### src/rtl/ui_pkg.sv
// Shared flag geometry and state encoding for the flag controller and renderer.
// No logic; constants and types only.
// Both blocks import this so their geometry can never drift apart.
package ui_pkg;

    typedef enum logic [1:0] {
        DOWN     = 2'd0,
        RAISING  = 2'd1,
        UP       = 2'd2,
        LOWERING = 2'd3
    } flag_state_t;

    localparam int Y_W             = 10;
    localparam int FLAG_TOP_Y_DEF  = 40;
    localparam int FLAG_HEIGHT_DEF = 120;
    localparam int FLAG_CLOTH_H_DEF = 14;
    localparam int STEP_FRAMES_DEF = 2;
    localparam int WAVE_FRAMES_DEF = 8;

    // Lowest legal cloth top row: the cloth bottom sits on the pole base.
    function automatic int flag_bot_y(input int top_y, input int height, input int cloth_h);
        return top_y + height - cloth_h;
    endfunction

endpackage

### src/rtl/frame_divider.sv
// Frame-tick rising-edge detect plus a 4-bit prescaler that pulses every DIV ticks.
// Latency: div_pulse is combinational in the cycle of the DIV-th rising tick.
// No backpressure; clr or !en holds the count at zero.
module frame_divider #(
    parameter int DIV = 2
) (
    input  logic clk,
    input  logic reset,
    input  logic frame_tick,
    input  logic en,
    input  logic clr,
    output logic div_pulse
);

    localparam logic [3:0] LAST = 4'(DIV - 1);

    logic       tick_d;
    logic       tick_rise;
    logic [3:0] cnt;

    // A tick held high for several cycles counts once.
    assign tick_rise = frame_tick & ~tick_d;
    assign div_pulse = en & ~clr & tick_rise & (cnt == LAST);

    always_ff @(posedge clk or posedge reset) begin
        if (reset) begin
            tick_d <= 1'b0;
            cnt    <= 4'd0;
        end else begin
            tick_d <= frame_tick;
            if (!en || clr) begin
                cnt <= 4'd0;
            end else if (tick_rise) begin
                cnt <= div_pulse ? 4'd0 : cnt + 4'd1;
            end
        end
    end

endmodule

### src/rtl/flag_raise_ctrl.sv
// Flag raise/lower sequencer: moves the cloth one row every STEP_FRAMES ticks and waves it when up.
// Latency: requests take effect the next cycle; cloth moves only on frame-tick edges.
// No backpressure; requests that do not apply in the current state are dropped.
module flag_raise_ctrl
    import ui_pkg::*;
#(
    parameter int FLAG_TOP_Y   = FLAG_TOP_Y_DEF,
    parameter int FLAG_HEIGHT  = FLAG_HEIGHT_DEF,
    parameter int FLAG_CLOTH_H = FLAG_CLOTH_H_DEF,
    parameter int STEP_FRAMES  = STEP_FRAMES_DEF,
    parameter int WAVE_FRAMES  = WAVE_FRAMES_DEF
) (
    input  logic           clk,
    input  logic           reset,
    input  logic           frame_tick,
    input  logic           raise_req,
    input  logic           lower_req,
    output logic [Y_W-1:0] cloth_top_y,
    output logic [1:0]     wave_phase,
    output logic           busy,
    output logic           raised,
    output logic           done
);

    localparam logic [Y_W-1:0] TOP_Y = Y_W'(FLAG_TOP_Y);
    localparam logic [Y_W-1:0] BOT_Y = Y_W'(flag_bot_y(FLAG_TOP_Y, FLAG_HEIGHT, FLAG_CLOTH_H));

    flag_state_t state, state_nxt;
    logic        reversal;
    logic        step_pulse;
    logic        wave_pulse;
    logic        moving;

    assign moving = (state == RAISING) || (state == LOWERING);
    assign busy   = moving;
    assign raised = (state == UP);

    frame_divider #(.DIV(STEP_FRAMES)) u_step_div (
        .clk        (clk),
        .reset      (reset),
        .frame_tick (frame_tick),
        .en         (moving),
        .clr        (reversal),
        .div_pulse  (step_pulse)
    );

    frame_divider #(.DIV(WAVE_FRAMES)) u_wave_div (
        .clk        (clk),
        .reset      (reset),
        .frame_tick (frame_tick),
        .en         (raised),
        .clr        (1'b0),
        .div_pulse  (wave_pulse)
    );

    always_ff @(posedge clk or posedge reset) begin
        if (reset) begin
            state <= DOWN;
        end else begin
            state <= state_nxt;
        end
    end

    // Raise wins over lower when both arrive together; reversal beats arrival.
    always_comb begin
        state_nxt = state;
        reversal  = 1'b0;
        case (state)
            DOWN: begin
                if (raise_req) state_nxt = RAISING;
            end
            RAISING: begin
                if (lower_req && !raise_req) begin
                    state_nxt = LOWERING;
                    reversal  = 1'b1;
                end else if (cloth_top_y == TOP_Y) begin
                    state_nxt = UP;
                end
            end
            UP: begin
                if (lower_req && !raise_req) state_nxt = LOWERING;
            end
            LOWERING: begin
                if (raise_req) begin
                    state_nxt = RAISING;
                    reversal  = 1'b1;
                end else if (cloth_top_y == BOT_Y) begin
                    state_nxt = DOWN;
                end
            end
            default: state_nxt = DOWN;
        endcase
    end

    // The limit guards stop a tick landing in the single cycle spent at an end row.
    always_ff @(posedge clk or posedge reset) begin
        if (reset) begin
            cloth_top_y <= BOT_Y;
            wave_phase  <= 2'd0;
            done        <= 1'b0;
        end else begin
            if (step_pulse && state == RAISING && cloth_top_y != TOP_Y) begin
                cloth_top_y <= cloth_top_y - Y_W'(1);
            end else if (step_pulse && state == LOWERING && cloth_top_y != BOT_Y) begin
                cloth_top_y <= cloth_top_y + Y_W'(1);
            end

            if (state_nxt != UP) begin
                wave_phase <= 2'd0;
            end else if (wave_pulse) begin
                wave_phase <= wave_phase + 2'd1;
            end

            done <= ((state == RAISING) && (state_nxt == UP)) ||
                    ((state == LOWERING) && (state_nxt == DOWN));
        end
    end

endmodule
### config.mk
export PLATFORM = asap7
export DESIGN_NAME = flag_raise_ctrl
export DESIGN_NICKNAME = d
export VERILOG_FILES = /design/src/rtl/ui_pkg.sv /design/src/rtl/frame_divider.sv /design/src/rtl/flag_raise_ctrl.sv
export SDC_FILE = /design/constraint.sdc
export NUM_CORES = 1
export LEC_CHECK = 0
export BUFFER_PORTS_ARGS = -buffer_cell BUFx3_ASAP7_75t_R
export CORE_MARGIN = 3
export CORE_UTILIZATION = 55
export CORNER = BC
export CTS_BUF_LIST = BUFx2_ASAP7_75t_R BUFx4_ASAP7_75t_R BUFx8_ASAP7_75t_R
export DETAILED_ROUTE_END_ITERATION = 10
export PLACE_DENSITY = 0.77
export SLEW_MARGIN = 10
export SYNTH_ARGS = -nofsm -noshare
export SYNTH_HDL_FRONTEND = slang
export SYNTH_SLANG_ARGS = --single-unit
### constraint.sdc
# times in ps, capacitances in fF
create_clock -name clk -period 478 [get_ports clk]
set_input_delay 47.8 -clock clk [delete_from_list [all_inputs] [get_ports clk]]
set_output_delay 47.8 -clock clk [all_outputs]
set_load 0.5 [all_outputs]
### Word level (Yosys, flattened, before mapping)

Cells that the tools add are included.

* $mul: 0
* order comparisons: 0
* reductions and logical operators: 17
* shifts and indexed selects: 0
* add/subtract/negate cells: 5
* bitwise logic cells: 8
* equal/unequal tests: 12
* divide/modulo/power cells: 0
* multiplexer cells: 20

Operators with widths (count)
* 4-bit two-way mux: 6
* 10-bit two-way mux: 2
* 2-bit two-way mux: 8
* 10-bit by 1-bit adder with 10-bit output, second input constant: 1
* 10-bit by 6-bit == test with 1-bit output, second input constant: 1
* 10-bit by 8-bit == test with 1-bit output, second input constant: 1
* 10-bit by 6-bit != test with 1-bit output, second input constant: 1
* 10-bit by 8-bit != test with 1-bit output, second input constant: 1
* 10-bit by 1-bit subtractor with 10-bit output, second input constant: 1
* 4-bit by 1-bit adder with 4-bit output, second input constant: 2
* 2-bit case mux with 4 select lines: 1
* 1-bit logical AND: 7
* 1-bit AND: 6
* 2-bit == test, second input constant: 3
* 2-bit nonzero test: 3
* 4-bit by 1-bit == test with 1-bit output, second input constant: 1
* 4-bit by 3-bit == test with 1-bit output, second input constant: 1
* 2-bit logical NOT: 2
* 1-bit logical OR: 3
* 2-bit by 1-bit adder with 2-bit output, second input constant: 1
* 2-bit by 1-bit == test with 1-bit output, second input constant: 1
* 1-bit logical NOT: 2
* 1-bit two-way mux: 2
* 2-bit by 1-bit != test with 1-bit output, second input constant: 1
* other kinds (3): 4

* bits in writable memories: 0
* bits in read-only memories: 0
* memories kept: 0
* logic and storage cells: 69
* input bits: 5
* flip-flop bits (word level): 24
* latch bits: 0

### Longest topological paths before layout

Gate-level depths: netlist of the first run.

* depth after elaboration: 12
* gate-level depth with buffers: 12
* mapped depth without buffers: 10

### Cells and area by module

A second synthesis of the first run with hierarchy kept.

* cells, all modules: 193
* area, all modules: 25.617 sq um

By module, submodules not included
* flag_raise_ctrl: area each 17.642 sq um, cells an instance 140, instances 1, sequential area each 5.686 sq um
* frame_divider at u_step_div: area each 4.505 sq um, cells an instance 31, instances 1, sequential area each 1.895 sq um
* frame_divider at u_wave_div: area each 3.470 sq um, cells an instance 22, instances 1, sequential area each 1.895 sq um

### Worst setup path after synthesis of the first run

Ideal clock, no wire load.

* kind: reg2reg
* from: register state[1]
* to: register cloth_top_y[8]
* stages on the path, launching flop included: 12
* setup slack: 170.0 ps
* buffers on the path: 1
* arrival: 293.3 ps
* clock period less this slack: 308.0 ps
* path through: DFFASRHQNx1 -> INVx2 -> OR3x4 -> AND4x2 -> AND3x2 -> BUFx12f -> FAx1 -> OR5x1 -> INVx1 -> AND4x1 -> OA21x2 -> XNOR2x2

* word-level cells in the longest chain between the ends: 9
* elaborated cells between the ends (all ways): 14
* those cells by class: 2 x eq/ne; 2 x mux; 4 x bitwise; 6 x reduce/logical

RTL lines
* from (decl): RTL line flag_raise_ctrl.sv:28 `flag_state_t state, state_nxt;`
* from (signal assigned): RTL line flag_raise_ctrl.sv:60 `state <= state_nxt;`
* 2-bit == test or 2-bit by 1-bit == test with 1-bit output (tied branches)
* 1-bit case mux with 2 select lines: RTL line flag_raise_ctrl.sv:68 `case (state)`
* 1-bit NOT: RTL line frame_divider.sv:23 `assign div_pulse = en & ~clr & tick_rise & (cnt == LAST);`
* 1-bit AND (3 in a row): RTL line frame_divider.sv:23
* 1-bit logical AND, on equally long branches (2 in a row): RTL line flag_raise_ctrl.sv:102, flag_raise_ctrl.sv:104
* 10-bit two-way mux or 2-bit nonzero test (tied branches)
* to (signal assigned): RTL line flag_raise_ctrl.sv:103 `cloth_top_y <= cloth_top_y - Y_W'(1);`
* to (signal assigned): RTL line flag_raise_ctrl.sv:105 `cloth_top_y <= cloth_top_y + Y_W'(1);`
* to (decl): RTL line flag_raise_ctrl.sv:18 `output logic [Y_W-1:0] cloth_top_y,`

Several ways; a longest one is shown, not always the timed one.
A chain may end at the register's enable or synchronous reset.

### Worst setup path in the final report of the first run

Same ends and word-level chain as after synthesis.

==> metrics.md, run 1 <==
| Metric | Value |
|---|---|
| Distinct cell type count after synthesis | `36` |
| XOR/XNOR Fraction of Synth Area | `a little under a tenth` |
| M4 Wirelength | `52 um` |
| Placement Setup Slack | `approximately 150 ps` |
| Fin. Hold Viols | `0` |
| Top FF cell, synth | `DFFASRHQNx1` |
| Clk slew on worst S/H paths | `between 30 and 40 ps` |
| Outcome | `completed` |
| Critical path type | `flip-flop to flip-flop` |
| CTS tree | `done` |
| Post-route DRC violation count | `0` |
| Clk sinks | `24` |
| Die Area | `158.9 um^2` |
| Worst rel slew slack | `between 50% and 60%` |
| I/O pin cnt | `20` |
| Area share of the leading cell type in the synthesized netlist | `between 30% and 40%` |
| Simple-Gate Fraction of Synth Area | `between 30% and 40%` |
| Main combinational cell family by area after synthesis | `simple AND/OR/NAND/NOR gates` |
| Top-count cell post-synth | `DFFASRHQNx1` |
| Final Power | `0.0002800 W` |
| Ant diodes | `0` |
| Remaining antenna violation count | `0` |
| Detailed Routing Iterations Pass 1 | `2` |
| H-tree levels | `1` |
| Leak | `15.13 nW` |
| Share of cells above drive strength 1 | `between 30% and 40%` |
| GPL Wtd Cong | `0.5124` |
| F_max | `2996 MHz` |
| Die Wd | `12.61 um` |
| DR top layer | `M5` |
| Max_cap viols | `0` |
| Crit-path max FO | `11` |
| Clock Tree Buf Depth | `2` |
| Final instance area | `27.19 um^2` |
| Post_cts resized | `0` |
| Synth Instances | `between 150 and 200` |
| Die Ht | `roughly 13 um` |
| RSZ-0062 raised after global routing | `no` |
| Synth area leader | `DFFASRHQNx1` |
| Routed length on M2 | `157 um` |
| Largest net degree at the start of global routing | `25` |
| Row count | `23` |
| Layout Nets | `around 210` |
| Total core area | `40.58 um^2` |
| P per Cell Area | `10300 nW/um^2` |
| Vias | `1597` |
| Post-synthesis sequential area ratio | `a little under two fifths` |
| Setup tns final | `0 ps` |
| PortBufs | `19` |
| Final worst slack | `144.2 ps` |
| M3 Wirelength | `about 220 um` |
| Worst-Skew Late Latency | `38 ps` |
| Final min period | `333.8 ps` |
| Avg Vias per Cell | `6.337` |
| Detailed Route WL | `around 440 um` |
| Post-DP Area | `26.90 um^2` |
| Starting Density | `between 50% and 60%` |
| DR WL/cell | `1.742 um` |
| HPWL after DPL | `between 300 and 400 um` |
| Post-CTS Setup Bufs | `0` |
| GRT Total Usage | `3.301%` |
| Synth top area cells | `DFFASRHQNx1 (38%), AND3x1 (5.1%), NAND2x1 (4.4%)` |
| Yosys warns | `1` |
| Post-synthesis register bit count | `24` |
| Vias in the first global route | `1488` |
| CTS Hold Buffers Added | `0` |
| First-pass GRT wire length | `707 um` |
| Nature of the critical path endpoint | `flip-flop` |
| Worst-Margin Slew | `155.3 ps` |
| Fin crit share | `69.83%` |
| Worst path arrival time | `360 ps` |
| Avg Inst Size Synth | `0.1429 um^2` |
| Post-synthesis async set-or-reset flop share | `100.0%` |
| Crit start category | `flip-flop` |
| Synthesized cell area | `roughly 24 um^2` |
| Worst EP required | `roughly 500 ps` |
| Layout Skew | `4.032 ps` |
| Number of CTS-inserted buffers | `3` |
| Compound-gate portion of the synthesized area | `under 10%` |
| Grt total ovfl | `0` |
| Drt initial violations | `31` |
| Max rail drop VDD | `approximately 0.0037 V` |
| Max-slew violations | `0` |
| Root Buffer | `BUFx2` |
| Final setup vio count | `0` |
| Synth cell count leaders | `DFFASRHQNx1 (24), INVx1 (19), AND3x1 (14)` |
| Adder-cell area share of the yosys netlist | `less than 1%` |
| Area delta synth->final | `13.24%` |
| Class of the worst hold path | `primary input to flip-flop` |
==> where the power goes <==
group          switching (W)  total [W]  internal, W  leakage [nW]
Sequential         0.0000434   0.000127    0.0000833          2.72
Combinational      0.0000507   0.000119    0.0000684          12.2
Clock              0.0000243  0.0000341   0.00000985         0.179
Total               0.000118   0.000280     0.000162          15.1
==> metal layers <==
metal	track usage [%]	vias up
M7	0	-
M2	6.939	894
M5	1.047	0
M4	1.250	8
M1	-	606
M6	0	0
M3	6.729	89
==> per-stage QoR <==
stage | util [%] | std cells | hold WS, ps
2_1_floorplan | - | 191 | 37.83
3_3_place_gp | 66.30 | 248 | 44.81
3_5_place_dp | 66.30 | 248 | 45.08
4_1_cts | 67.01 | 252 | 5.773
5_1_grt | 67.01 | 252 | 2.042
6_report | 67.01 | 252 | 5.670
==> cell type report <==
cell class                 count  area [um^2]
fill                         225        13.38
inverter                      23        1.094
clock inverter                 1      0.07290
tie                           24        1.050
multi-input combinational    112        12.66
sequential                    24        9.098
clock buffer                   3       0.2187
tap                           46        1.341
timing repair buffer          19        1.662
==> critical path: stages, from the launching register on <==
cell,delay [ps]
DFFASRHQNx1,63
INVx2,19
OR3x4,20
AND4x2,31
AND3x2,41
FAx1,36
OR5x1,43
INVx1,9
AND4x1,22
OA21x2,16
XNOR2x2,20
==> cells in the final DEF, fill, tap and decap left out <==
cell type | netlist | final
XNOR2x1 | 6 | 6
XOR2x2 | 2 | 2
AND4x1 | 5 | 5
NOR3x1 | 3 | 3
AND5x2 | 2 | 2
FAx1 | 1 | 1
OAI21x1 | 3 | 3
INVx3 | 2 | 3
NOR2x1 | 7 | 7
AND3x1 | 14 | 14
OR3x4 | 2 | 2
OR2x2 | 2 | 2
INVx2 | 2 | 2
AND2x4 | 1 | 1
BUFx2 | 1 | 3
AO21x1 | 5 | 5
BUFx3 | 1 | 19
TIEHIx1 | 1 | 24
INVx1 | 19 | 19
OR2x4 | 2 | 2
AND3x2 | 1 | 1
OR5x1 | 6 | 6
NAND2x1 | 12 | 12
OA21x2 | 10 | 10
DFFASRHQNx1 | 24 | 24
AND4x2 | 4 | 4
OR3x1 | 6 | 6
OR4x1 | 1 | 1
AOI21x1 | 3 | 3
OA31x2 | 1 | 1
OR4x2 | 1 | 1
XNOR2x2 | 5 | 5
AND2x2 | 7 | 7
==> flip-flops by register name, indices dropped and copies added (netlist names) <==
register	count
state	2
wave_phase	2
u_step_div.cnt	4
cloth_top_y	10
u_wave_div.cnt	4
done	1
u_wave_div.tick_d	1
==> worst paths after layout <==
kind / start / cells after the start / to / slack, ps
worst max-delay path: state[1]$_DFF_PP0_ / 10 / cloth_top_y[8]$_DFFE_PP0P_ / 144
max in group asynchronous: reset / 2 / cloth_top_y[1]$_DFFE_PP1P_ / 377
worst min register to register: cloth_top_y[9]$_DFFE_PP0P_ / 1 / cloth_top_y[9]$_DFFE_PP0P_ / 46
worst min-delay path: frame_tick / 1 / u_wave_div.tick_d$_DFF_PP0_ / 6
min in group asynchronous: reset / 2 / u_wave_div.tick_d$_DFF_PP0_ / 42
worst max register to register: state[1]$_DFF_PP0_ / 10 / cloth_top_y[8]$_DFFE_PP0P_ / 144
==> cells by family (layout without fill, tap and decap cells) <==
| kind of cell | count (synthesis) | count (layout) |
|---|---|---|
| simple gates | 76 | 76 |
| compound gates | 22 | 22 |
| other cells | 1 | 24 |
| fa+ha+maj | 1 | 1 |
| buf+inv | 31 | 46 |
| xor+xnor | 13 | 13 |
| flops | 24 | 24 |
No activity file was read; power rests on OpenSTA's default activity.
==> inputs of run 2 (changes only) <==
==> constraint.sdc (replaced) <==
# times in ps, capacitances in fF
create_clock -name clk -period 330 [get_ports clk]
set_input_delay 33 -clock clk [delete_from_list [all_inputs] [get_ports clk]]
set_output_delay 33 -clock clk [all_outputs]
set_load 0.5 [all_outputs]
==> run 2 against run 1 <==
  * Sequential power up 16%
  * Sequential share of layout area fell by 1.0 points
  * Final cell count rose by 4.0%
  * Critical path depth stayed put
  * Register-to-register slack got worse by 110 ps
  * Via count rose by 5.0%
  * Die area did not move
  * Final area is 3.2% higher
  * First-iteration DRC count up 90%
  * Clock skew fell by 0.20 ps
  * Utilization is 2.1 points higher
  * Worst setup slack lost 110 ps
  * Critical endpoint unchanged
  * Largest cell class unchanged
==> metrics.md, run 2 (synthesized netlist as in run 1, its figures left out) <==
| Metric | Value |
|---|---|
| Grt total ovfl | `0 (unchanged)` |
| Area delta synth->final | `16.82%` |
| Largest regs | `cloth_top_y x10, u_step_div.cnt x4, u_wave_div.cnt x4` |
| Post-route DRC violation count | `0 (unchanged)` |
| Number of CTS-inserted buffers | `3 (unchanged)` |
| Max rail drop VDD | `0.005061 V (+37%)` |
| Worst rel slew slack | `75.73% (+24 points)` |
| Reg-to-Reg Start | `cloth_top_y[8]$_DFFE_PP0P_` |
| DR WL/cell | `1.802 um (+3.4%)` |
| I/O pin cnt | `20 (unchanged)` |
| Power share of the clock group | `11.3% (-0.9 points)` |
| Fillers | `235 (+4.4%)` |
| Leak | `15.81 nW (+4.5%)` |
| Die Area | `158.9 um^2 (unchanged)` |
| Share of cells above drive strength 1 | `35.65% (+3.1 points)` |
| Total core area | `40.58 um^2 (unchanged)` |
| Global route hottest layer | `M3` |
| Class of the worst hold path | `primary input to flip-flop` |
| CTS tree | `done` |
| Layout Nets | `223 (+4.7%)` |
| Layout Skew | `3.832 ps (-0.2004 ps)` |
| Row count | `23 (unchanged)` |
| Root Buffer | `BUFx2` |
| Final Non-Filler Cells | `262 (+4.0%)` |
| Die Wd | `12.61 um (unchanged)` |
| Worst EP required | `357 ps (-146 ps)` |
| Commonest non-fill, non-tap cell in the layout | `BUFx3` |
| PortBufs | `19 (unchanged)` |
| Combinational power share | `54.5% (+12 points)` |
| Vias | `1677 (+5.0%)` |
| Hold path start | `frame_tick` |
| Fin. Hold Viols | `0 (unchanged)` |
| P per Cell Area | `15330 nW/um^2 (+49%)` |
| Critical path type | `flip-flop to flip-flop` |
| Detailed Routing Iterations Pass 1 | `3 (+1)` |
| CP peak stage delay | `59 ps (-4 ps)` |
| Most frequent cells in the layout | `BUFx3 (28), DFFASRHQNx1 (24), TIEHIx1 (24), INVx1 (19), AND3x1 (14)` |
| Placement Setup Slack | `42.22 ps (-109.0 ps)` |
| Utilization after layout | `69.13% (+2.1 points)` |
| Crit path launch | `cloth_top_y[8]$_DFFE_PP0P_` |
| Setup tns final | `0 ps (unchanged)` |
| Clk sinks | `24 (unchanged)` |
| Worst-Skew Late Latency | `37 ps (about the same)` |
| Remaining antenna violation count | `0 (unchanged)` |
| Most frequent CP cell | `OR5x1` |
| Routed length on M2 | `159 um (+1.3%)` |
| Pint | `0.0002500 W (+55%)` |
| Max_cap viols | `0 (unchanged)` |
| First-pass GRT wire length | `758 um (+7.2%)` |
| Drt initial violations | `59 (+90%)` |
| Fin crit share | `88.80% (+19 points)` |
| Outcome | `completed` |
| CP max-delay cell | `DFFASRHQNx1` |
| Final setup vio count | `0 (unchanged)` |
| M4 Wirelength | `53 um (+1.9%)` |
| Max-slew violations | `0 (unchanged)` |
| Sequential power share | `34.1% (-11 points)` |
| P_sw | `0.0001799 W (+52%)` |
| Global Route M2 Usage | `7.211% (+0.27 points)` |
| HPWL after DPL | `382.7 um (+9.0%)` |
| GRT Total Usage | `3.580% (+0.28 points)` |
| F_max | `3412 MHz (+14%)` |
| Max reg flops | `10 (unchanged)` |
| Crit-path max FO | `5 (-6)` |
| Ant diodes | `0 (unchanged)` |
| Post-CTS Setup Bufs | `0 (unchanged)` |
| Worst-Margin Slew | `77.67 ps (-77.66 ps)` |
| Dpl cells | `257 (+3.6%)` |
| Detailed Route WL | `472 um (+7.5%)` |
| Largest net degree at the start of global routing | `15 (-40%)` |
| Critical Path, Cell by Cell | `AND5x2 -> INVx2 -> OR5x1 -> AND3x2 -> FAx1 -> OR5x1 -> INVx1 -> AND4x1 -> OA21x2 -> XNOR2x2` |
| Die Ht | `12.61 um (unchanged)` |
| M3 usage | `7.717% (+0.99 points)` |
| Sw frac | `41.85% (-0.45 points)` |
| Biggest register | `cloth_top_y` |
| Clock Tree Buf Depth | `2 (unchanged)` |
| Clk slew on worst S/H paths | `31 ps (about the same)` |
| Final min period | `293.1 ps (-40.71 ps)` |
| RSZ-0062 raised after global routing | `no` |
| H-tree levels | `1 (unchanged)` |
| Avg Vias per Cell | `6.401 (+1.0%)` |
| M4 GRT Util | `1.250% (unchanged)` |
| Starting Density | `59.18% (unchanged)` |
| GPL Wtd Cong | `0.5314 (+3.7%)` |
| Worst path arrival time | `321 ps (-39 ps)` |
| Final worst slack | `36.95 ps (-107.3 ps)` |
| Nature of the critical path endpoint | `flip-flop` |
| Crit start category | `flip-flop` |
| M3 Wirelength | `249 um (+13%)` |
| Vias in the first global route | `1584 (+6.5%)` |
run 2: changes by cell type in the layout (fill, tap and decap cells not counted):
cell   change
BUFx2      +1
BUFx3      +9
run 2: power by group through the flow:
stage               clock network [W]  logic (W)  registers [W]
CTS                         0.0000497   0.000236       0.000147
global placement                    0   0.000231       0.000149
detailed placement                  0   0.000235       0.000150
finish                      0.0000487   0.000234       0.000147
global route                0.0000536   0.000246       0.000149
floorplan                           0   0.000180       0.000151
run 2: metal layers:
metal	vias to the layer above	part of all wire, %
M2	938	34
M5	0	2.1
M7	-	0
M4	8	11
M1	629	-
M6	0	0
M3	102	53
run 2: path summary, 6_finish.rpt:
kind	end	slack (ps)	cells after the start
max in group asynchronous	cloth_top_y[1]$_DFFE_PP1P_	253	3
max	cloth_top_y[8]$_DFFE_PP0P_	37	10
min in group asynchronous	u_wave_div.tick_d$_DFF_PP0_	6	2
max reg2reg	cloth_top_y[8]$_DFFE_PP0P_	37	10
min	u_wave_div.tick_d$_DFF_PP0_	4	2
min reg2reg	u_wave_div.cnt[3]$_DFFE_PP0P_	45	2
run 2: what timing repair did:
| action | in CTS | in global routing |
|---|---|---|
| hold buffers | 1 | 0 |
| gates resized for setup | 0 | 0 |
| hold endpoints to repair | 1 | 0 |
| setup endpoints to repair | 0 | 0 |
run 2: per-stage QoR:
| step | hold WS (ps) | cell area, um^2 | power (W) |
|---|---|---|---|
| 2_1_floorplan | 23.03 | 25.02 | 0.0003312 |
| 3_3_place_gp | 34.34 | 27.69 | 0.0003798 |
| 3_5_place_dp | 34.49 | 27.69 | 0.0003848 |
| 4_1_cts | 3.020 | 28.05 | 0.0004326 |
| 5_1_grt | 0.8092 | 28.05 | 0.0004481 |
| 6_report | 3.572 | 28.05 | 0.0004299 |
run 2: cell type report:
type / count / area (um^2) / share of cell area, %
sequential: 24 / 9.098 / 32.43
tie: 24 / 1.050 / 3.742
multi-input combinational: 112 / 12.66 / 45.11
clock inverter: 1 / 0.07290 / 0.2599
clock buffer: 3 / 0.2187 / 0.7796
tap: 46 / 1.341 / 4.782
timing repair buffer: 29 / 2.522 / 8.992
inverter: 23 / 1.094 / 3.898
run 2: worst max-delay path: cells and delay by family (launching register included):
kind                       cells  cell delay [ps]
DFF                            1               59
xor gates and xnor gates       1               21
adders and majority gates      1               28
buffers and inverters          2               16
AOI/OAI and AO/OA              1               16
and+or+nand+nor                5              142
